The PDK used here is IHP SG13G2 with a modified .lib file: the timing, capacitance and power values were changed, while the .lef, .gds and wire RC files are unchanged. All results below are for the modified .lib, and differ from what the original PDK gives.

## config.mk

```make
export PLATFORM = ihp-sg13g2
export DESIGN_NAME = xbar_slv_sram_bridge_flat
export DESIGN_NICKNAME = d
export VERILOG_FILES = /design/src/rtl/xbar_slv_sram_bridge_pkg.sv /design/src/rtl/xbar_slv_sram_bridge_if.sv /design/src/rtl/xbar_slv_sram_bridge.sv /design/src/flat_wrapper.sv
export SDC_FILE = /design/constraint.sdc
export NUM_CORES = 1
export LEC_CHECK = 0
export ABC_AREA = 1
export CAP_MARGIN = 10
export CORE_UTILIZATION = 45
export DETAILED_ROUTE_END_ITERATION = 10
export DONT_BUFFER_PORTS = 1
export GPL_ROUTABILITY_DRIVEN = 0
export LIB_FILES = /design/modified/sg13g2_stdcell_typ_1p20V_25C.lib
export PLACE_DENSITY = 0.7
export SYNTH_ARGS = -nofsm -noshare
export SYNTH_HDL_FRONTEND = slang
export SYNTH_SLANG_ARGS = --single-unit
```

## constraint.sdc

```tcl
create_clock -name iClk -period 2.3 [get_ports iClk]
set_input_delay 0.115 -clock iClk [delete_from_list [all_inputs] [get_ports iClk]]
set_output_delay 0.115 -clock iClk [all_outputs]
set_load 0.005 [all_outputs]
```

## src/rtl/xbar_slv_sram_bridge_pkg.sv

```systemverilog
// ============================================================================
//  Module      : xbar_pkg
//  Description : Shared commands, FSM encodings and helpers for the
//                crossbar-slave to SRAM bridge.
//  Revision    : 1.0 - initial release
// ============================================================================
`default_nettype none

package xbar_pkg;

    localparam logic CMD_RD = 1'b0;
    localparam logic CMD_WR = 1'b1;

    localparam int          ST_W       = 3;
    localparam logic [2:0]  ST_IDLE    = 3'd0;
    localparam logic [2:0]  ST_ISSUE   = 3'd1;
    localparam logic [2:0]  ST_WAIT    = 3'd2;
    localparam logic [2:0]  ST_ACK     = 3'd3;
    localparam logic [2:0]  ST_ERR     = 3'd4;
    localparam logic [2:0]  ST_RECOVER = 3'd5;

    localparam logic [31:0] ERR_DATA_DEF = 32'hDEAD_BEEF;

    function automatic int clog2(input int value);
        int res;
        int v;
        res = 0;
        v   = value - 1;
        while (v > 0) begin
            res = res + 1;
            v   = v >> 1;
        end
        return res;
    endfunction

endpackage

`default_nettype wire

```

## src/rtl/xbar_slv_sram_bridge_if.sv

```systemverilog
// ============================================================================
//  Module      : xbar_slv_sram_bridge_if
//  Description : Crossbar slave port plus SRAM port seen by the bridge.
//  Revision    : 1.0 - initial release
// ============================================================================
`default_nettype none

interface xbar_slv_sram_bridge_if #(
    parameter int CMD_W = 1,
    parameter int AW    = 12,
    parameter int DW    = 32,
    parameter int SW    = 4,
    parameter int MAW   = 10
);

    logic             iSlvReq;
    logic [CMD_W-1:0] iSlvCmd;
    logic [AW-1:0]    iSlvAddr;
    logic [SW-1:0]    iSlvSel;
    logic [DW-1:0]    iSlvWData;
    logic             oSlvAck;
    logic [DW-1:0]    oSlvRData;
    logic             oMemCe;
    logic             oMemWe;
    logic [MAW-1:0]   oMemAddr;
    logic [SW-1:0]    oMemBe;
    logic [DW-1:0]    oMemWData;
    logic [DW-1:0]    iMemRData;
    logic [7:0]       oErrCnt;

    // The bridge side
    modport slave (
        input  iSlvReq, iSlvCmd, iSlvAddr, iSlvSel, iSlvWData, iMemRData,
        output oSlvAck, oSlvRData, oMemCe, oMemWe, oMemAddr, oMemBe,
               oMemWData, oErrCnt
    );

    // The requester / SRAM environment side
    modport master (
        output iSlvReq, iSlvCmd, iSlvAddr, iSlvSel, iSlvWData, iMemRData,
        input  oSlvAck, oSlvRData, oMemCe, oMemWe, oMemAddr, oMemBe,
               oMemWData, oErrCnt
    );

endinterface

`default_nettype wire

```

## src/rtl/xbar_slv_sram_bridge.sv

```systemverilog
// ============================================================================
//  Module      : xbar_slv_sram_bridge
//  Description : Turns one crossbar slave request into one SRAM access and
//                returns a single-cycle Ack; out-of-range requests error out.
//  Revision    : 1.0 - initial release
// ============================================================================
`default_nettype none

module xbar_slv_sram_bridge
    import xbar_pkg::*;
#(
    parameter int              CMD_W      = 1,
    parameter int              AW         = 12,
    parameter int              DW         = 32,
    parameter int              SW         = 4,
    parameter int              MAW        = AW - clog2(SW),
    parameter int              RD_LAT     = 2,
    parameter int              WS         = 1,
    parameter logic [AW-1:0]   ADDR_LIMIT = 12'h400,
    parameter logic [DW-1:0]   ERR_DATA   = DW'(ERR_DATA_DEF)
) (
    input  wire logic             iClk,
    input  wire logic             iRst_n,
    xbar_slv_sram_bridge_if.slave bus
);

    localparam int CNT_W    = 3;
    localparam int ADDR_LSB = clog2(SW);

    typedef enum logic [ST_W-1:0] {
        IDLE    = ST_IDLE,
        ISSUE   = ST_ISSUE,
        WAIT    = ST_WAIT,
        ACK     = ST_ACK,
        ERR     = ST_ERR,
        RECOVER = ST_RECOVER
    } state_t;

    state_t          r_state;
    logic [CNT_W-1:0] r_cnt;
    logic            r_hold_wr;
    logic            r_ack;
    logic [DW-1:0]   r_rdata;
    logic            r_mem_ce;
    logic            r_mem_we;
    logic [MAW-1:0]  r_mem_addr;
    logic [SW-1:0]   r_mem_be;
    logic [DW-1:0]   r_mem_wdata;
    logic [7:0]      r_err_cnt;

    logic            w_in_range;
    logic            w_req_wr;
    logic [CNT_W-1:0] w_load;

    assign w_in_range = (bus.iSlvAddr < ADDR_LIMIT);
    assign w_req_wr   = (bus.iSlvCmd[0] == CMD_WR);
    assign w_load     = r_hold_wr ? CNT_W'(WS) : CNT_W'(RD_LAT);

    always_ff @(posedge iClk or negedge iRst_n) begin
        if (!iRst_n) begin
            r_state     <= IDLE;
            r_cnt       <= '0;
            r_hold_wr   <= 1'b0;
            r_ack       <= 1'b0;
            r_rdata     <= '0;
            r_mem_ce    <= 1'b0;
            r_mem_we    <= 1'b0;
            r_mem_addr  <= '0;
            r_mem_be    <= '0;
            r_mem_wdata <= '0;
            r_err_cnt   <= '0;
        end else begin
            // SRAM strobes and Ack are single-cycle; only the transitions
            // below raise them for the following cycle.
            r_ack       <= 1'b0;
            r_mem_ce    <= 1'b0;
            r_mem_we    <= 1'b0;
            r_mem_addr  <= '0;
            r_mem_be    <= '0;
            r_mem_wdata <= '0;

            case (r_state)
                IDLE: begin
                    if (bus.iSlvReq) begin
                        r_hold_wr <= w_req_wr;
                        if (w_in_range) begin
                            r_state     <= ISSUE;
                            r_mem_ce    <= 1'b1;
                            r_mem_we    <= w_req_wr;
                            r_mem_addr  <= MAW'(bus.iSlvAddr >> ADDR_LSB);
                            r_mem_be    <= bus.iSlvSel;
                            r_mem_wdata <= bus.iSlvWData;
                        end else begin
                            r_state <= ERR;
                            r_ack   <= 1'b1;
                            if (!w_req_wr) begin
                                r_rdata <= ERR_DATA;
                            end
                            if (r_err_cnt != 8'hFF) begin
                                r_err_cnt <= r_err_cnt + 8'd1;
                            end
                        end
                    end
                end

                ISSUE: begin
                    r_cnt <= w_load;
                    if (w_load != '0) begin
                        r_state <= WAIT;
                    end else begin
                        r_state <= ACK;
                        r_ack   <= 1'b1;
                        if (!r_hold_wr) begin
                            r_rdata <= bus.iMemRData;
                        end
                    end
                end

                WAIT: begin
                    r_cnt <= r_cnt - CNT_W'(1);
                    // Leaving WAIT coincides with the cycle the SRAM data is valid.
                    if (r_cnt == CNT_W'(1)) begin
                        r_state <= ACK;
                        r_ack   <= 1'b1;
                        if (!r_hold_wr) begin
                            r_rdata <= bus.iMemRData;
                        end
                    end
                end

                ACK:     r_state <= RECOVER;
                ERR:     r_state <= RECOVER;
                RECOVER: r_state <= IDLE;
                default: r_state <= IDLE;
            endcase
        end
    end

    assign bus.oSlvAck   = r_ack;
    assign bus.oSlvRData = r_rdata;
    assign bus.oMemCe    = r_mem_ce;
    assign bus.oMemWe    = r_mem_we;
    assign bus.oMemAddr  = r_mem_addr;
    assign bus.oMemBe    = r_mem_be;
    assign bus.oMemWData = r_mem_wdata;
    assign bus.oErrCnt   = r_err_cnt;

endmodule

`default_nettype wire

```

## src/flat_wrapper.sv

```systemverilog
// flat-port wrapper written by rule: the top's interface ports become plain ports
module xbar_slv_sram_bridge_flat import xbar_pkg::*;
#(
    parameter int              CMD_W      = 1,
    parameter int              AW         = 12,
    parameter int              DW         = 32,
    parameter int              SW         = 4,
    parameter int              MAW        = AW - clog2(SW),
    parameter int              RD_LAT     = 2,
    parameter int              WS         = 1,
    parameter logic [AW-1:0]   ADDR_LIMIT = 12'h400,
    parameter logic [DW-1:0]   ERR_DATA   = DW'(ERR_DATA_DEF)
)
  (iClk, iRst_n, bus_iSlvReq, bus_iSlvCmd, bus_iSlvAddr, bus_iSlvSel, bus_iSlvWData, bus_iMemRData, bus_oSlvAck, bus_oSlvRData, bus_oMemCe, bus_oMemWe, bus_oMemAddr, bus_oMemBe, bus_oMemWData, bus_oErrCnt);
  xbar_slv_sram_bridge_if #(.CMD_W(CMD_W), .AW(AW), .DW(DW), .SW(SW), .MAW(MAW)) bus_i ();
  input  wire logic iClk;
  input  wire logic iRst_n;
  input wire logic [$bits(bus_i.iSlvReq)-1:0] bus_iSlvReq;
  input wire logic [$bits(bus_i.iSlvCmd)-1:0] bus_iSlvCmd;
  input wire logic [$bits(bus_i.iSlvAddr)-1:0] bus_iSlvAddr;
  input wire logic [$bits(bus_i.iSlvSel)-1:0] bus_iSlvSel;
  input wire logic [$bits(bus_i.iSlvWData)-1:0] bus_iSlvWData;
  input wire logic [$bits(bus_i.iMemRData)-1:0] bus_iMemRData;
  output wire logic [$bits(bus_i.oSlvAck)-1:0] bus_oSlvAck;
  output wire logic [$bits(bus_i.oSlvRData)-1:0] bus_oSlvRData;
  output wire logic [$bits(bus_i.oMemCe)-1:0] bus_oMemCe;
  output wire logic [$bits(bus_i.oMemWe)-1:0] bus_oMemWe;
  output wire logic [$bits(bus_i.oMemAddr)-1:0] bus_oMemAddr;
  output wire logic [$bits(bus_i.oMemBe)-1:0] bus_oMemBe;
  output wire logic [$bits(bus_i.oMemWData)-1:0] bus_oMemWData;
  output wire logic [$bits(bus_i.oErrCnt)-1:0] bus_oErrCnt;
  assign bus_i.iSlvReq = bus_iSlvReq;
  assign bus_i.iSlvCmd = bus_iSlvCmd;
  assign bus_i.iSlvAddr = bus_iSlvAddr;
  assign bus_i.iSlvSel = bus_iSlvSel;
  assign bus_i.iSlvWData = bus_iSlvWData;
  assign bus_i.iMemRData = bus_iMemRData;
  assign bus_oSlvAck = bus_i.oSlvAck;
  assign bus_oSlvRData = bus_i.oSlvRData;
  assign bus_oMemCe = bus_i.oMemCe;
  assign bus_oMemWe = bus_i.oMemWe;
  assign bus_oMemAddr = bus_i.oMemAddr;
  assign bus_oMemBe = bus_i.oMemBe;
  assign bus_oMemWData = bus_i.oMemWData;
  assign bus_oErrCnt = bus_i.oErrCnt;
  xbar_slv_sram_bridge #(.CMD_W(CMD_W), .AW(AW), .DW(DW), .SW(SW), .MAW(MAW), .RD_LAT(RD_LAT), .WS(WS), .ADDR_LIMIT(ADDR_LIMIT), .ERR_DATA(ERR_DATA)) u_core (.iClk(iClk), .iRst_n(iRst_n), .bus(bus_i));
endmodule
```

## ihp-sg13g2_excerpts/config.mk

```make
# From ihp-sg13g2/config.mk (excerpt)
# A value set with ?= is a default, which the design's own settings replace.
export DONT_USE_CELLS += \
sg13g2_lgcp_1 \
sg13g2_sighold \
sg13g2_slgcp_1 \
sg13g2_dfrbp_2
export MIN_ROUTING_LAYER    ?= Metal2
export MAX_ROUTING_LAYER    ?= Metal5
```

## ihp-sg13g2_excerpts/tech.lef

```lef
# From ihp-sg13g2/lef/sg13g2_tech.lef (excerpt)
LAYER Metal2
  TYPE ROUTING ;
  DIRECTION VERTICAL ;
  PITCH 0.48 ;
  WIDTH 0.20 ;
END Metal2
LAYER Metal3
  TYPE ROUTING ;
  DIRECTION HORIZONTAL ;
  PITCH 0.42 ;
  WIDTH 0.20 ;
END Metal3
LAYER Metal4
  TYPE ROUTING ;
  DIRECTION VERTICAL ;
  PITCH 0.48 ;
  WIDTH 0.20 ;
END Metal4
LAYER Metal5
  TYPE ROUTING ;
  DIRECTION HORIZONTAL ;
  PITCH 0.42 ;
  WIDTH 0.20 ;
END Metal5
# From ihp-sg13g2/lef/sg13g2_stdcell.lef (excerpt)
SITE CoreSite
  CLASS CORE ;
  SIZE 0.48 BY 3.78 ;
END CoreSite
```

## ihp-sg13g2_excerpts/setRC.tcl

```tcl
# From ihp-sg13g2/setRC.tcl (excerpt)
# Resistance in kohm and capacitance in pF, per um of wire. Final timing uses extracted values instead.
set_layer_rc -layer Metal2 -resistance 2.53519E-03 -capacitance 1.69121E-04
set_layer_rc -layer Metal3 -resistance 1.54329E-03 -capacitance 1.82832E-04
set_layer_rc -layer Metal4 -resistance 6.31424E-04 -capacitance 1.66454E-04
set_layer_rc -layer Metal5 -resistance 6.84051E-04 -capacitance 8.57431E-05
set_wire_rc -signal -resistance 2.07259E-03 -capacitance 1.73072E-04
set_wire_rc -clock -resistance 2.48603E-03 -capacitance 1.44812E-04
```

## ihp-sg13g2_excerpts/modified/cells.lib

```liberty
/* modified .lib (not the original values) */
/* An excerpt, not the whole library; the values are the modified ones that the flow read. It holds,
   for a selection of cell families, the type with the most total area after synthesis of the first
   run. It also covers part of the worst setup path after layout of the first run. Delay tables are
   given for some arcs of that path, cut to the rows and columns near its slews and loads. Further
   tables are examples, with their first few index points only. Other cells, attributes and tables
   are omitted. */
/* /design/modified/sg13g2_stdcell_typ_1p20V_25C.lib (modified) */
library (sg13g2_stdcell_typ_1p20V_25C) {
  delay_model : table_lookup;
  capacitive_load_unit (1,pf);
  leakage_power_unit : "1pW";
  time_unit : "1ns";
  voltage_unit : "1V";
  nom_voltage : 1.2;
  power_lut_template (POWER_7x7ds1) {
    variable_1 : input_transition_time;
    variable_2 : total_output_net_capacitance;
  }
  lu_table_template (TIMING_DELAY_7x7ds1) {
    variable_1 : input_net_transition;
    variable_2 : total_output_net_capacitance;
  }
  power_lut_template (passive_POWER_7x1ds1) {
    variable_1 : input_transition_time;
  }
  cell (sg13g2_a21oi_1) {
    area : 9.072;
    cell_leakage_power : 159.123;
    pin (Y) {
      direction : "output";
      function : "!((A1*A2)+B1)";
      max_capacitance : 0.3;
      timing () {
        related_pin : "A1";
        timing_sense : negative_unate;
        timing_type : combinational;
        cell_rise (TIMING_DELAY_7x7ds1) {
          index_1 ("0.0186, 0.0966, 0.174");
          index_2 ("0.001, 0.0234, 0.039");
          values ( \
            "0.0501939, 0.191212, 0.287548", \
            "0.0777331, 0.225943, 0.322732", \
            "0.0928082, 0.255144, 0.353164" \
          );
        }
      }
    }
    pin (A1) {
      direction : "input";
      capacitance : 0.00265225;
    }
    pin (A2) {
      direction : "input";
      capacitance : 0.00268355;
    }
    pin (B1) {
      direction : "input";
      capacitance : 0.0025329;
    }
  }
  cell (sg13g2_buf_8) {
    area : 23.5872;
    cell_leakage_power : 484.883;
    pin (X) {
      direction : "output";
      function : "A";
      max_capacitance : 2.4;
    }
    pin (A) {
      direction : "input";
      capacitance : 0.0114781;
    }
  }
  cell (sg13g2_dfrbpq_1) {
    area : 48.9888;
    cell_leakage_power : 403.308;
    pin (Q) {
      direction : "output";
      function : "IQ";
      max_capacitance : 0.3;
      timing () {
        related_pin : "CLK";
        timing_sense : non_unate;
        timing_type : rising_edge;
        cell_rise (TIMING_DELAY_7x7ds1) {
          index_1 ("0.0186, 0.0966, 0.174");
          index_2 ("0.001, 0.0234, 0.039");
          values ( \
            "0.154749, 0.21934, 0.262223", \
            "0.191944, 0.257105, 0.300103", \
            "0.217356, 0.282398, 0.325384" \
          );
        }
      }
    }
    pin (CLK) {
      direction : "input";
      capacitance : 0.00310204;
      internal_power () {
        rise_power (passive_POWER_7x1ds1) {
          index_1 ("0.0186, 0.0966");
          values ( \
            "0.00883744, 0.0085284" \
          );
        }
      }
    }
    pin (D) {
      direction : "input";
      capacitance : 0.00158997;
    }
    pin (RESET_B) {
      direction : "input";
      capacitance : 0.00569706;
    }
    ff (IQ,IQN) {
      clear : "RESET_B'";
      clocked_on : "CLK";
      next_state : "D";
    }
  }
  cell (sg13g2_dlygate4sd3_1) {
    area : 16.3296;
    pin (X) {
      direction : "output";
      function : "A";
      max_capacitance : 0.3;
      timing () {
        related_pin : "A";
        timing_sense : positive_unate;
        timing_type : combinational;
        cell_fall (TIMING_DELAY_7x7ds1) {
          index_1 ("0.0186, 0.0966, 0.174");
          index_2 ("0.001, 0.0234, 0.039");
          values ( \
            "0.398412, 0.485128, 0.528944", \
            "0.446303, 0.532992, 0.576234", \
            "0.486422, 0.573181, 0.617069" \
          );
        }
      }
    }
    pin (A) {
      direction : "input";
      capacitance : 0.00201235;
    }
  }
  cell (sg13g2_inv_1) {
    area : 5.4432;
    cell_leakage_power : 84.4243;
    pin (Y) {
      direction : "output";
      function : "!(A)";
      max_capacitance : 0.3;
      timing () {
        related_pin : "A";
        timing_sense : negative_unate;
        timing_type : combinational;
        cell_rise (TIMING_DELAY_7x7ds1) {
          index_1 ("0.0186, 0.0966, 0.174");
          index_2 ("0.001, 0.0234, 0.039");
          values ( \
            "0.0162461, 0.0670686, 0.101228", \
            "0.0314684, 0.100629, 0.13615", \
            "0.0390728, 0.127214, 0.166877" \
          );
        }
      }
      internal_power () {
        related_pin : "A";
        rise_power (POWER_7x7ds1) {
          index_1 ("0.0186, 0.0966, 0.174");
          index_2 ("0.001, 0.0234");
          values ( \
            "0.000850287, 0.00109342", \
            "0.000850035, 0.000958076", \
            "0.000952784, 0.000926884" \
          );
        }
      }
    }
    pin (A) {
      direction : "input";
      capacitance : 0.00372769;
    }
  }
  cell (sg13g2_nand2_1) {
    area : 7.2576;
    cell_leakage_power : 70.6837;
    pin (Y) {
      direction : "output";
      function : "!(A*B)";
      max_capacitance : 0.3;
      timing () {
        related_pin : "A";
        timing_sense : negative_unate;
        timing_type : combinational;
        cell_fall (TIMING_DELAY_7x7ds1) {
          index_1 ("0.0966, 0.174, 0.3294");
          index_2 ("0.001, 0.0234, 0.039");
          values ( \
            "0.0524019, 0.163943, 0.227875", \
            "0.065115, 0.199186, 0.267488", \
            "0.0825007, 0.254583, 0.334711" \
          );
        }
      }
      internal_power () {
        related_pin : "B";
        rise_power (POWER_7x7ds1) {
          index_1 ("0.0186, 0.0966");
          index_2 ("0.001, 0.0234");
          values ( \
            "0.00130434, 0.001403", \
            "0.00120234, 0.00131197" \
          );
        }
      }
    }
    pin (A) {
      direction : "input";
      capacitance : 0.00277049;
    }
    pin (B) {
      direction : "input";
      capacitance : 0.002859;
    }
  }
  cell (sg13g2_nand2_2) {
    area : 10.8864;
    pin (Y) {
      direction : "output";
      function : "!(A*B)";
      max_capacitance : 0.6;
      timing () {
        related_pin : "B";
        timing_sense : negative_unate;
        timing_type : combinational;
        cell_fall (TIMING_DELAY_7x7ds1) {
          index_1 ("0.0186, 0.0966");
          index_2 ("0.001, 0.0468, 0.078");
          values ( \
            "0.0332044, 0.131853, 0.19768", \
            "0.0567819, 0.168451, 0.234987" \
          );
        }
      }
    }
    pin (A) {
      direction : "input";
      capacitance : 0.00536796;
    }
    pin (B) {
      direction : "input";
      capacitance : 0.0054846;
    }
  }
  cell (sg13g2_nor2_1) {
    area : 7.2576;
    cell_leakage_power : 106.142;
    pin (Y) {
      direction : "output";
      function : "!(A+B)";
      max_capacitance : 0.3;
      timing () {
        related_pin : "B";
        timing_sense : negative_unate;
        timing_type : combinational;
        cell_rise (TIMING_DELAY_7x7ds1) {
          index_1 ("0.0186, 0.0966");
          index_2 ("0.001, 0.0234");
          values ( \
            "0.0471401, 0.223286", \
            "0.0775633, 0.27024" \
          );
        }
      }
    }
    pin (A) {
      direction : "input";
      capacitance : 0.00288865;
    }
    pin (B) {
      direction : "input";
      capacitance : 0.00277311;
    }
  }
  cell (sg13g2_o21ai_1) {
    area : 9.072;
    cell_leakage_power : 158.3;
    pin (Y) {
      direction : "output";
      function : "!((A1+A2)*B1)";
      max_capacitance : 0.3;
      timing () {
        related_pin : "A1";
        timing_sense : negative_unate;
        timing_type : combinational;
        cell_rise (TIMING_DELAY_7x7ds1) {
          index_1 ("0.0186, 0.0966");
          index_2 ("0.001, 0.0234");
          values ( \
            "0.0661731, 0.221391", \
            "0.0943948, 0.253472" \
          );
        }
      }
    }
    pin (A1) {
      direction : "input";
      capacitance : 0.00404586;
    }
    pin (A2) {
      direction : "input";
      capacitance : 0.00400872;
    }
    pin (B1) {
      direction : "input";
      capacitance : 0.00385156;
    }
  }
  cell (sg13g2_tielo) {
    area : 7.2576;
    cell_leakage_power : 65.9467;
    pin (L_LO) {
      direction : "output";
      function : "0";
    }
  }
  cell (sg13g2_xnor2_1) {
    area : 14.5152;
    cell_leakage_power : 231.773;
    pin (Y) {
      direction : "output";
      function : "!(A^B)";
      max_capacitance : 0.3;
      timing () {
        related_pin : "A";
        timing_sense : non_unate;
        timing_type : combinational;
        cell_rise (TIMING_DELAY_7x7ds1) {
          index_1 ("0.0186, 0.0966, 0.174");
          index_2 ("0.001, 0.0234");
          values ( \
            "0.0658193, 0.225562", \
            "0.0991447, 0.264485", \
            "0.119847, 0.298104" \
          );
        }
      }
    }
    pin (A) {
      direction : "input";
      capacitance : 0.0053407;
    }
    pin (B) {
      direction : "input";
      capacitance : 0.00483389;
    }
  }
}
```

Results with the modified .lib:
* Cells and area after synthesis of the first run, for the excerpt's cell types
** Cells by type
- dfrbpq_1 :: number 94, area 4604.9 um^2
- nand2_1 :: number 140, area 1016.1 um^2
- inv_1 :: number 77, area 419.1 um^2
- nand2_2 :: number 11, area 119.8 um^2
- buf_8 :: number 4, area 94.3 um^2
- o21ai_1 :: number 9, area 81.6 um^2
- a21oi_1 :: number 5, area 45.4 um^2
- xnor2_1 :: number 3, area 43.5 um^2
- nor2_1 :: number 3, area 21.8 um^2
- tielo :: number 1, area 7.3 um^2
- types not in the excerpt (12) :: number 94, area 850.9 um^2
- all cells :: number 441, area 7304.7 um^2

* Slew, load and delay along the final worst setup path of the first run
With extracted wires. A load is pins plus wire; the timer also models wire resistance, so a delay can differ from the table's value at that load.
** Launch
- Kind :: input to register
- Arrival at the input port :: 0.1150 ns
** Arcs
- dlygate4sd3_1 :: timing arc A -> X, edge in and out fall -> fall, wire delay to the input 0.0000 ns, input slew 0.0001 ns, load capacitance 0.0041 pF, cell delay 0.3990 ns, arrival at the output 0.5141 ns
- nor2_1 :: timing arc B -> Y, edge in and out fall -> rise, wire delay to the input 0.0000 ns, input slew 0.0444 ns, load capacitance 0.0132 pF, cell delay 0.1564 ns, arrival at the output 0.6705 ns
- dlygate4sd3_1 :: timing arc A -> X, edge in and out rise -> rise, wire delay to the input 0.0002 ns, input slew 0.1673 ns, load capacitance 0.0065 pF, cell delay 0.4796 ns, arrival at the output 1.1503 ns
- nand2_2 :: timing arc B -> Y, edge in and out rise -> fall, wire delay to the input 0.0000 ns, input slew 0.0517 ns, load capacitance 0.0154 pF, cell delay 0.0758 ns, arrival at the output 1.2261 ns
- nor2_2 :: timing arc B -> Y, edge in and out fall -> rise, wire delay to the input 0.0001 ns, input slew 0.0578 ns, load capacitance 0.0347 pF, cell delay 0.1988 ns, arrival at the output 1.4250 ns
- buf_1 :: timing arc A -> X, edge in and out rise -> rise, wire delay to the input 0.0006 ns, input slew 0.2099 ns, load capacitance 0.0419 pF, cell delay 0.2545 ns, arrival at the output 1.6802 ns
- buf_1 :: timing arc A -> X, edge in and out rise -> rise, wire delay to the input 0.0012 ns, input slew 0.1959 ns, load capacitance 0.0320 pF, cell delay 0.2211 ns, arrival at the output 1.9024 ns
- buf_1 :: timing arc A -> X, edge in and out rise -> rise, wire delay to the input 0.0003 ns, input slew 0.1517 ns, load capacitance 0.0302 pF, cell delay 0.2034 ns, arrival at the output 2.1062 ns
- nand2_1 :: timing arc A -> Y, edge in and out rise -> fall, wire delay to the input 0.0003 ns, input slew 0.1435 ns, load capacitance 0.0080 pF, cell delay 0.0994 ns, arrival at the output 2.2059 ns
- inv_1 :: timing arc A -> Y, edge in and out fall -> rise, wire delay to the input 0.0001 ns, input slew 0.0748 ns, load capacitance 0.0058 pF, cell delay 0.0409 ns, arrival at the output 2.2469 ns
** At the end point
- Data arrival time :: 2.2469 ns
- Data required time :: 2.6153 ns
- Setup slack :: 0.3683 ns

Results with the modified .lib:
==> run_results.csv, run 1 <==
group,metric,value,unit
outcome,status,"finished, violations left",
pwr,power_frac_clock,0.220,
synthesis,postSynthCellCount,441,
cts,postCtsSetupBuffers,0,
finish,n_antenna_cell,0,
placement,detailedPlace.worstSlack,0.710,ns
timing,final_setup_margin,0.368,ns
floorplan,io_pins,173,
setup_path,worst-r2r-setup-slack,0.57,ns
pwr,internal_power,0.00304,W
cts,cts_tree,"done",
detailed_routing,drt_iter0_markers,206,
cts,cts.path.max_buffers,2,
setup_path,critPathMostFrequentCell,"buf_1",
setup_path,timing.critical_path.arrival,2.25,ns
floorplan,floorplan.initialDensity,0.462,
detailed_routing,wl_metal4,340,µm
global_route,overall_global_routing_resource_usage,0.0848,
floorplan,floorplan.die.width,162,µm
detailed_routing,routed-wl-metal3,7.20,mm
finish,final_util,0.580,
setup_path,critical-path-slowest-cell,"dlygate4sd3_1",
synthesis,average_instance_area_after_synthesis,16.6,µm²
detailed_routing,final_antenna_net_count,0,
floorplan,nWellTaps,0,
pwr,worst_ir_drop_on_vdd,9380,µV
timing,slew-limit-headroom,0.772,
timing,worstMarginPinSlew,0.572,ns
setup_path,critPathLaunchType,"primary input",
detailed_routing,via_count_normalized_by_instance_count,5.70,
detailed_routing,first_pass_iters,5,
cts,clkSinkCount,94,
global_route,gr-total-overflow,0,
floorplan,height_of_the_die,162,µm
synthesis,yosys_warnings,1,
global_route,grt_antenna_before_repair,0,
pwr,pwr_density_cell,475,mW/mm²
timing,timing.final.crit_period,1.93,ns
detailed_routing,dr_total_vias,3164,
setup_path,path_cells,"dlygate4sd3_1, nor2_1, dlygate4sd3_1, nand2_2, nor2_2, buf_1, buf_1, buf_1, nand2_1, inv_1",
floorplan,row_count,33,
finish,syn_to_final_growth,25.4,%
placement,hpwlAfterDp,10.5,mm
pwr,switching_share,0.302,
detailed_routing,route.layer.metal2.wl,8.85,mm
pwr,leakage,514,nW
finish,drive_above_1_share,0.0613,
timing,fmaxAchievable,0.518,GHz
finish,layout.cell_area.non_filler,0.00916,mm²
timing,setup_viol,0,
global_route,first_global_vias,3158,
finish,fin_nets,639,
placement,port_buffers,0,
pwr,power.combinational.fraction,0.228,
detailed_routing,detail_route.wirelength,16.4,mm
synthesis,netlist_cell_types,22,
synthesis,top_cell_type_s_share_of_synthesized_area,0.630,
pwr,power.switching,0.00131,W
cts,clkTransAtPathRegs,0.04,ns
floorplan,die-area,0.0264,mm²
setup_path,worst_path_largest_cell_delay,0.48,ns
setup_path,crit_path_max_fanout,8,
timing,timing.setup.tns,0,ns
synthesis,synth.yosys.seq_area_share,0.630,
detailed_routing,drt_drc_violations_left,0,
setup_path,worst-endpoint-required,2.62,ns
pwr,p_seq_frac,0.552,
timing,timing.final.crit_share,0.840,
synthesis,ys_ff_latch,94,
setup_path,timing_worst_setup_path_type,"in -> reg",
detailed_routing,wl_per_cell,29.5,µm
synthesis,synth_top_cells_by_area,"dfrbpq_1 63%, nand2_1 14%, inv_1 5.7%",
timing,rsz0062_at_grt,"no",
timing,pins_over_their_fanout_limit,2,
cts,cts_root_buffer,"buf_4",
global_route,pin_count_of_the_biggest_net_entering_global_routing,95,
hold_path,hold_class,"in -> reg",
cts,clock_tree.htree_level_count,4,
cts,clock_latency,0.43,ns
pwr,p_total,0.00435,W
setup_path,crit_family,"buffers and inverters",
cts,cts_buffers,17,
setup_path,timing.critical_path.to_type,"flip-flop",
synthesis,netlist_area,0.00730,mm²
timing,final.setup_skew,0.00696,ns
setup_path,timing.critical_path.buf_inv,6,
timing,final-max-slew-violation-count,0,
floorplan,core_region,0.0158,mm²
outcome,violations,"fanout limit",
run,number_of_maximum_capacitance_constraint_violations,0,
timing,final-hold-violation-count,0,
placement,postPlaceCellArea,0.00728,mm²
global_route,grt_pass1_wl,24.5,mm
synthesis,yosysTopAreaCell,"dfrbpq_1",
stage by stage:
step           hold slack [ns]  std cells
2_1_floorplan            0.189        442
3_3_place_gp             0.190        448
3_5_place_dp             0.190        448
5_1_grt                 0.0383        555
6_report                0.0270        555
4_1_cts                 -0.191        553
layout make-up:
cell class                      instances  area [µm²]
Clock buffer                           19         410
Timing Repair Buffer                  113        1650
Multi-Input combinational cell        249        2060
Inverter                               78         426
Fill cell                             783        6650
Sequential cell                        94        4600
Tie cell                                2        14.5
routing by layer:
metal / up-vias / part of all wire / GRT usage
Metal2: 1473 / 0.54 / 0.218
Metal4: 0 / 0.021 / 0.00103
Metal5: - / 0 / 0
Metal3: 73 / 0.44 / 0.130
Metal1: 1618 / - / -
cell usage after synthesis:
cell	number
a21o_1	2
a21oi_1	5
a22oi_1	1
buf_1	12
buf_2	3
buf_8	4
dfrbpq_1	94
inv_1	77
inv_2	1
nand2_1	140
nand2_2	11
nand2b_1	27
nand3_1	41
nand4_1	2
nor2_1	3
nor2_2	2
nor2b_1	1
nor3_1	1
o21ai_1	9
tielo	1
xnor2_1	3
xor2_1	1
power by group through the flow:
stage	Clock [W]	Combinational, W	Sequential, W
6_report	0.000958	0.000992	0.00240
5_1_grt	0.00104	0.00114	0.00244
4_1_cts	0.000980	0.000953	0.00241
3_5_place_dp	0	0.000863	0.00243
3_3_place_gp	0	0.000816	0.00243
2_1_floorplan	0	0.000652	0.00235
kinds of logic after synthesis:
logic type,share of synthesized area
AND/OR/NAND/NOR,0.251
flip-flops,0.630
other,0.000994
XOR/XNOR,0.00795
buffers and inverters,0.0869
AO/OA/AOI/OAI,0.0223
flip-flops by register name (all words and copies together) (netlist names):
name,count
u_core.r_cnt,3
u_core.bus.oSlvAck,1
u_core.r_state,3
u_core.bus.oErrCnt,8
u_core.bus.oMemAddr,8
u_core.r_hold_wr,1
u_core.bus.oMemWe,1
u_core.bus.oMemWData,32
u_core.bus.oMemCe,1
u_core.bus.oMemBe,4
u_core.bus.oSlvRData,32
tightest hold or removal path, cell delays in order:
cell	delay, ns
nor2_1	0.06
inv_1	0.04
nand2_1	0.05
o21ai_1	0.05
nand2b_1	0.06
inv_1	0.02
placed cells by master, fill, tap and decap left out:
cell type,netlist,layout
a21o_1,2,2
xnor2_1,3,3
dfrbpq_1,94,94
buf_2,3,2
nor3_1,1,1
nor2b_1,1,1
buf_1,12,25
xor2_1,1,1
o21ai_1,9,9
tielo,1,2
nand2_2,11,11
nor2_2,2,2
buf_8,4,16
inv_1,77,77
buf_4,0,1
dlygate4sd3_1,0,87
nand4_1,2,2
nand2_1,140,140
a22oi_1,1,1
nand2b_1,27,27
a21oi_1,5,5
buf_16,0,1
nor2_1,3,3
inv_2,1,1
nand3_1,41,41
final timing paths:
kind                                              start                       end  cells past startpoint
worst max-delay path                   bus_iSlvAddr[11]  u_core.bus.oMemWData[14]                     10
worst max register to register        u_core.r_state[2]         u_core.bus.oMemWe                      9
worst min-delay path                   bus_iSlvAddr[10]         u_core.r_state[2]                      6
min in group asynchronous                        iRst_n  u_core.bus.oMemWData[18]                      2
worst min register to register  u_core.bus.oSlvRData[2]   u_core.bus.oSlvRData[2]                      2
max in group asynchronous                        iRst_n     u_core.bus.oErrCnt[2]                      2
timing repair:
action / CTS / global route
hold endpoints to repair: 174 / 94
setup endpoints to repair: 0 / 0
hold buffers: 86 / 2
gates resized for setup: 0 / 0
No activity file was read; power rests on OpenSTA's default activity.
==> inputs of run 2 (changes only) <==
- clock period: 2.3 -> 1.9 ns (I/O delays scaled with it)
Results with the modified .lib:
==> run 2 against run 1 <==
The flow still finishes with violations (fanout limit). Power up 21%. Critical path type unchanged. Cell count up 1.1%. Count of clock-buffer cells in the layout did not move. Largest power group unchanged. Critical endpoint is now u_core.bus.oMemWData[12].
==> run_results.csv, run 2 (synthesis results as in run 1) <==
group,metric,value,unit
placement,hpwlAfterDp,10.4,mm
floorplan,nWellTaps,0,
hold_path,hold_class,"in -> reg",
detailed_routing,dr_total_vias,3126,
cts,cts_buffers,17,
pwr,worst_ir_drop_on_vdd,21100,µV
floorplan,floorplan.initialDensity,0.462,
floorplan,height_of_the_die,162,µm
run,number_of_maximum_capacitance_constraint_violations,0,
cts,clkSinkCount,94,
setup_path,timing.critical_path.to_type,"flip-flop",
setup_path,worst-r2r-setup-slack,0.21,ns
floorplan,core_region,0.0158,mm²
timing,final-max-slew-violation-count,0,
timing,pins_over_their_fanout_limit,2,
outcome,status,"finished, violations left",
finish,multi_input_area,0.00206,mm²
timing,worstMarginPinSlew,0.339,ns
finish,syn_to_final_growth,26.2,%
cts,clkTransAtPathRegs,0.05,ns
timing,final-hold-violation-count,0,
timing,final_setup_margin,0.116,ns
placement,port_buffers,0,
finish,most_used_cells_in_the_layout_excluding_fill_and_tap_cells,"140 x nand2_1, 94 x dfrbpq_1, 88 x dlygate4sd3_1",
setup_path,crit_path_max_fanout,8,
setup_path,reg2reg_from,"u_core.r_state[2]",
detailed_routing,detail_route.wirelength,16.2,mm
finish,drive_above_1_share,0.0642,
hold_path,whs_path_depth,7,
global_route,grt_antenna_before_repair,0,
timing,rsz0062_at_grt,"no",
floorplan,floorplan.die.width,162,µm
finish,fin_nets,645,
timing,timing.final.crit_share,0.939,
cts,clock_latency,0.42,ns
floorplan,die-area,0.0264,mm²
pwr,leakage,506,nW
cts,cts_tree,"done",
global_route,overall_global_routing_resource_usage,0.0841,
timing,holdWs,0.0986,ns
global_route,gr-total-overflow,0,
setup_path,worst-endpoint-required,2.21,ns
setup_path,critPathLaunchType,"primary input",
finish,n_antenna_cell,0,
cts,cts.path.max_buffers,2,
timing,setup_viol,0,
global_route,grt_pass1_wl,24.3,mm
detailed_routing,first_pass_iters,4,
setup_path,critical_path.endpoint,"u_core.bus.oMemWData[12]",
detailed_routing,drt_iter0_markers,144,
setup_path,timing.critical_path.arrival,2.09,ns
global_route,globalRoutemetal2Util,0.214,
finish,most_common_cell_after_layout_fill_and_taps_aside,"nand2_1",
setup_path,timing_worst_setup_path_type,"in -> reg",
detailed_routing,wl_per_cell,28.8,µm
detailed_routing,via_count_normalized_by_instance_count,5.57,
global_route,pin_count_of_the_biggest_net_entering_global_routing,95,
timing,timing.final.crit_period,1.78,ns
timing,fmaxAchievable,0.561,GHz
finish,nFillCells,796,
setup_path,crit_path_start,"bus_iSlvAddr[10]",
global_route,global_route.usage.metal4,0.00378,
setup_path,r2r_cells,9,
floorplan,row_count,33,
cts,clock_tree.htree_level_count,4,
placement,detailedPlace.worstSlack,0.348,ns
timing,slew-limit-headroom,0.865,
setup_path,rr_endpoint,"u_core.bus.oMemWe",
finish,layout.area.seq,0.00460,mm²
global_route,grt_util_metal3,0.128,
global_route,first_global_vias,3174,
detailed_routing,final_antenna_net_count,0,
detailed_routing,drt_drc_violations_left,0,
outcome,violations,"fanout limit",
global_route,grt_busiest_layer,"Metal2",
floorplan,io_pins,173,
timing,timing.setup.tns,0,ns
cts,cts_root_buffer,"buf_4",
pwr,pwr_density_cell,569,mW/mm²
timing,final.setup_skew,0.00442,ns
==> run 2: changes by cell type in the layout (fill, tap and decap cells not counted), sizes merged <==
cell         previous run  this run
buf                    45        50
dlygate4sd3            87        88
==> run 2: repair_timing <==
| action | CTS | global route |
|---|---|---|
| endpoints found under the setup margin | 0 | 8 |
| gates resized for setup | 0 | 2 |
| hold buffers | 87 | 2 |
| hold endpoints to repair | 177 | 94 |
| setup buffers | 0 | 3 |
==> run 2: per-stage QoR <==
stage | utilization | area, µm² | std cells | total power [W]
floorplan | - | 7310 | 442 | 0.00363
global route | 0.583 | 9220 | 561 | 0.00561
CTS | 0.578 | 9130 | 556 | 0.00525
global placement | 0.462 | 7300 | 450 | 0.00395
detailed placement | 0.462 | 7300 | 450 | 0.00398
finish | 0.583 | 9220 | 561 | 0.00524
==> run 2: worst max-delay path, stage by stage <==
cell           delay, ns
dlygate4sd3_1       0.41
nor2_1              0.16
dlygate4sd3_1       0.48
nand2_2             0.08
nor2_2              0.17
buf_2               0.18
buf_2               0.17
buf_1               0.20
nand2_1             0.11
inv_1               0.04
==> run 2: worst min-delay path by stage <==
stage | from | end | slack (ns)
after global placement | bus_iSlvAddr[4] | u_core.bus.oMemAddr[2] | 0.17
final | bus_iSlvCmd | u_core.bus.oSlvRData[24] | 0.1
after CTS | iRst_n | u_core.bus.oMemWData[17] | -0.21
after global routing | bus_iSlvCmd | u_core.bus.oSlvRData[24] | 0.12
after floorplan | bus_iSlvAddr[2] | u_core.bus.oMemAddr[0] | 0.17
after detailed placement | bus_iSlvWData[30] | u_core.bus.oMemWData[30] | 0.17
==> run 2: layout make-up <==
type	instances	share of cell area
Sequential cell	94	0.500
Multi-Input combinational cell	249	0.223
Clock buffer	19	0.0445
Timing Repair Buffer	119	0.185
Tie cell	2	0.00157
Inverter	78	0.0463
==> run 2: power breakdown <==
group	internal (W)	total [W]	switching, W
sequential	0.00267	0.00290	0.000232
clock	0.000611	0.00115	0.000538
combinational	0.000404	0.00119	0.000786
total	0.00369	0.00524	0.00156
==> run 2: routing by layer <==
metal / part of all wire / wire length, µm
Metal5: 0.00043 / 7
Metal4: 0.024 / 382
Metal3: 0.44 / 7100
Metal2: 0.54 / 8680
==> inputs of run 3 (changes only) <==
- clock period: 1.9 -> 2.14 ns (I/O delays scaled with it)
Results with the modified .lib:
==> run 3 against run 2 <==
The flow still finishes with violations (fanout limit). Register-to-register slack improved by 0.27 ns. Critical endpoint is now u_core.bus.oMemAddr[6]. Utilization increased by 0.14 points. Critical path depth decreased by 2. Count of clock-buffer cells in the layout unchanged. Routed wire length increased by 0.28%. Global-route usage about the same. Cell count decreased by 0.53%. Non-clock buffer count decreased by 3. Sequential share of layout area decreased by 0.12 points. Cell area increased by 0.24%.
==> run_results.csv, run 3 (synthesis results as in run 1) <==
group,metric,value,unit
detailed_routing,drt_drc_violations_left,0,
setup_path,critical-path-slowest-cell,"dlygate4sd3_1",
finish,most_used_cells_in_the_layout_excluding_fill_and_tap_cells,"140 x nand2_1, 94 x dfrbpq_1, 89 x dlygate4sd3_1",
detailed_routing,final_antenna_net_count,0,
global_route,first_global_vias,3276,
timing,timing.final.crit_period,1.81,ns
pwr,internal_power,0.00329,W
detailed_routing,drt_iter0_markers,104,
placement,post-place-cells,449,
floorplan,core_region,0.0158,mm²
detailed_routing,wl_per_cell,29.1,µm
finish,layout.cells.non_filler,558,
detailed_routing,detail_route.wirelength,16.2,mm
timing,final.setup_skew,0.00516,ns
finish,syn_to_final_growth,26.5,%
hold_path,hold_class,"in -> reg",
floorplan,row_count,33,
setup_path,crit_path_max_fanout,8,
detailed_routing,routed-wl-metal3,7.27,mm
finish,nFillCells,789,
cts,cts.path.max_buffers,2,
global_route,overall_global_routing_resource_usage,0.0842,
setup_path,worst-endpoint-required,2.45,ns
global_route,grt_pass1_wl,24.6,mm
timing,final-max-slew-violation-count,0,
timing,fmaxAchievable,0.553,GHz
finish,drive_above_1_share,0.0699,
pwr,power_frac_clock,0.218,
cts,postCtsSetupBuffers,0,
setup_path,critPathLaunchType,"primary input",
pwr,worst_ir_drop_on_vdd,14900,µV
setup_path,timing.critical_path.to_type,"flip-flop",
finish,layout.cell_area.non_filler,0.00924,mm²
outcome,violations,"fanout limit",
pwr,switching_share,0.300,
timing,setup_viol,0,
global_route,gr-total-overflow,0,
floorplan,io_pins,173,
global_route,pin_count_of_the_biggest_net_entering_global_routing,95,
pwr,p_seq_frac,0.551,
floorplan,floorplan.die.width,162,µm
finish,final_util,0.584,
finish,n_antenna_cell,0,
outcome,status,"finished, violations left",
cts,cts_buffers,17,
pwr,leakage,509,nW
timing,pins_over_their_fanout_limit,2,
cts,clkTransAtPathRegs,0.04,ns
cts,cts_root_buffer,"buf_4",
setup_path,path_cells,"dlygate4sd3_1, nor2_1, dlygate4sd3_1, nand2_2, nor2_2, nand2_2, dlygate4sd3_1, inv_1",
timing,worstMarginPinSlew,0.556,ns
placement,postPlaceCellArea,0.00733,mm²
timing,timing.final.crit_share,0.846,
setup_path,timing.critical_path.buf_inv,4,
cts,cts_tree,"done",
cts,clock_tree.htree_level_count,4,
detailed_routing,via_count_normalized_by_instance_count,5.70,
floorplan,floorplan.initialDensity,0.462,
timing,timing.setup.tns,0,ns
timing,holdWs,0.114,ns
cts,clock_latency,0.42,ns
pwr,pwr_density_cell,508,mW/mm²
detailed_routing,first_pass_iters,5,
setup_path,timing.critical_path.arrival,2.12,ns
timing,final-hold-violation-count,0,
setup_path,critPathMostFrequentCell,"dlygate4sd3_1",
finish,fin_nets,642,
run,number_of_maximum_capacitance_constraint_violations,0,
setup_path,timing_worst_setup_path_type,"in -> reg",
detailed_routing,route.layer.metal2.wl,8.49,mm
floorplan,die-area,0.0264,mm²
floorplan,nWellTaps,0,
pwr,power.switching,0.00141,W
detailed_routing,dr_total_vias,3182,
placement,port_buffers,0,
timing,rsz0062_at_grt,"no",
setup_path,crit_family,"buffers and inverters",
pwr,power.combinational.fraction,0.232,
timing,slew-limit-headroom,0.778,
global_route,grt_antenna_before_repair,0,
cts,clkSinkCount,94,
detailed_routing,wl_metal4,448,µm
setup_path,worst_path_largest_cell_delay,0.49,ns
placement,hpwlAfterDp,10.4,mm
finish,most_common_cell_after_layout_fill_and_taps_aside,"nand2_1",
floorplan,height_of_the_die,162,µm
## run 3: cell count changes in the layout (fill, tap and decap cells not counted), sizes merged
cell,previous run,this run
buf,50,46
dlygate4sd3,88,89
## run 3: per-layer routing
layer / share of wire / vias up / global-route usage
Metal1: - / 1621 / -
Metal2: 0.52 / 1486 / 0.210
Metal3: 0.45 / 75 / 0.132
Metal4: 0.028 / 0 / 0.00344
Metal5: 0 / - / 0
## run 3: tightest hold or removal path, delay by kind of cell
family | cells | cell delay, ns
buf+inv | 3 | 0.16
simple gates | 2 | 0.12
compound gates | 2 | 0.12
## run 3: cell type report
| type | count | area (µm²) | share of cell area |
|---|---|---|---|
| Clock buffer | 19 | 410 | 0.0444 |
| Inverter | 78 | 426 | 0.0462 |
| Multi-Input combinational cell | 249 | 2060 | 0.223 |
| Sequential cell | 94 | 4600 | 0.498 |
| Tie cell | 2 | 14.5 | 0.00157 |
| Timing Repair Buffer | 116 | 1730 | 0.187 |
## run 3: path summary, 6_finish.rpt
kind,slack [ns],startpoint,endpoint,cells after the start
setup / recovery,0.33,bus_iSlvAddr[11],u_core.bus.oMemAddr[6],8
hold / removal,0.11,bus_iSlvCmd,u_core.bus.oSlvRData[24],7
setup reg to reg,0.48,u_core.r_state[2],u_core.r_hold_wr,9
hold reg to reg,0.31,u_core.bus.oSlvRData[15],u_core.bus.oSlvRData[15],2
max in group asynchronous,1.52,iRst_n,u_core.bus.oMemWData[30],2
min in group asynchronous,0.56,iRst_n,u_core.bus.oMemWData[14],2
## run 3: metrics by stage
| stage | setup WS (ns) | power (W) |
|---|---|---|
| after global routing | 0.281 | 0.00501 |
| after global placement | 0.635 | 0.00350 |
| after floorplan | 0.991 | 0.00323 |
| final | 0.331 | 0.00470 |
| after CTS | 0.425 | 0.00469 |
| after detailed placement | 0.589 | 0.00355 |
## run 3: power groups by stage
stage,Combinational (W),Clock (W),Sequential [W]
after floorplan,0.000701,0,0.00252
after global placement,0.000892,0,0.00261
after detailed placement,0.000934,0,0.00262
final,0.00109,0.00102,0.00259
after CTS,0.00104,0.00106,0.00259
after global routing,0.00126,0.00112,0.00263
## run 3: timing repair
item / 4_1_cts / 5_1_grt
hold buffers: 88 / 2
endpoints found under the hold margin: 175 / 94
gates resized for setup: 0 / 0
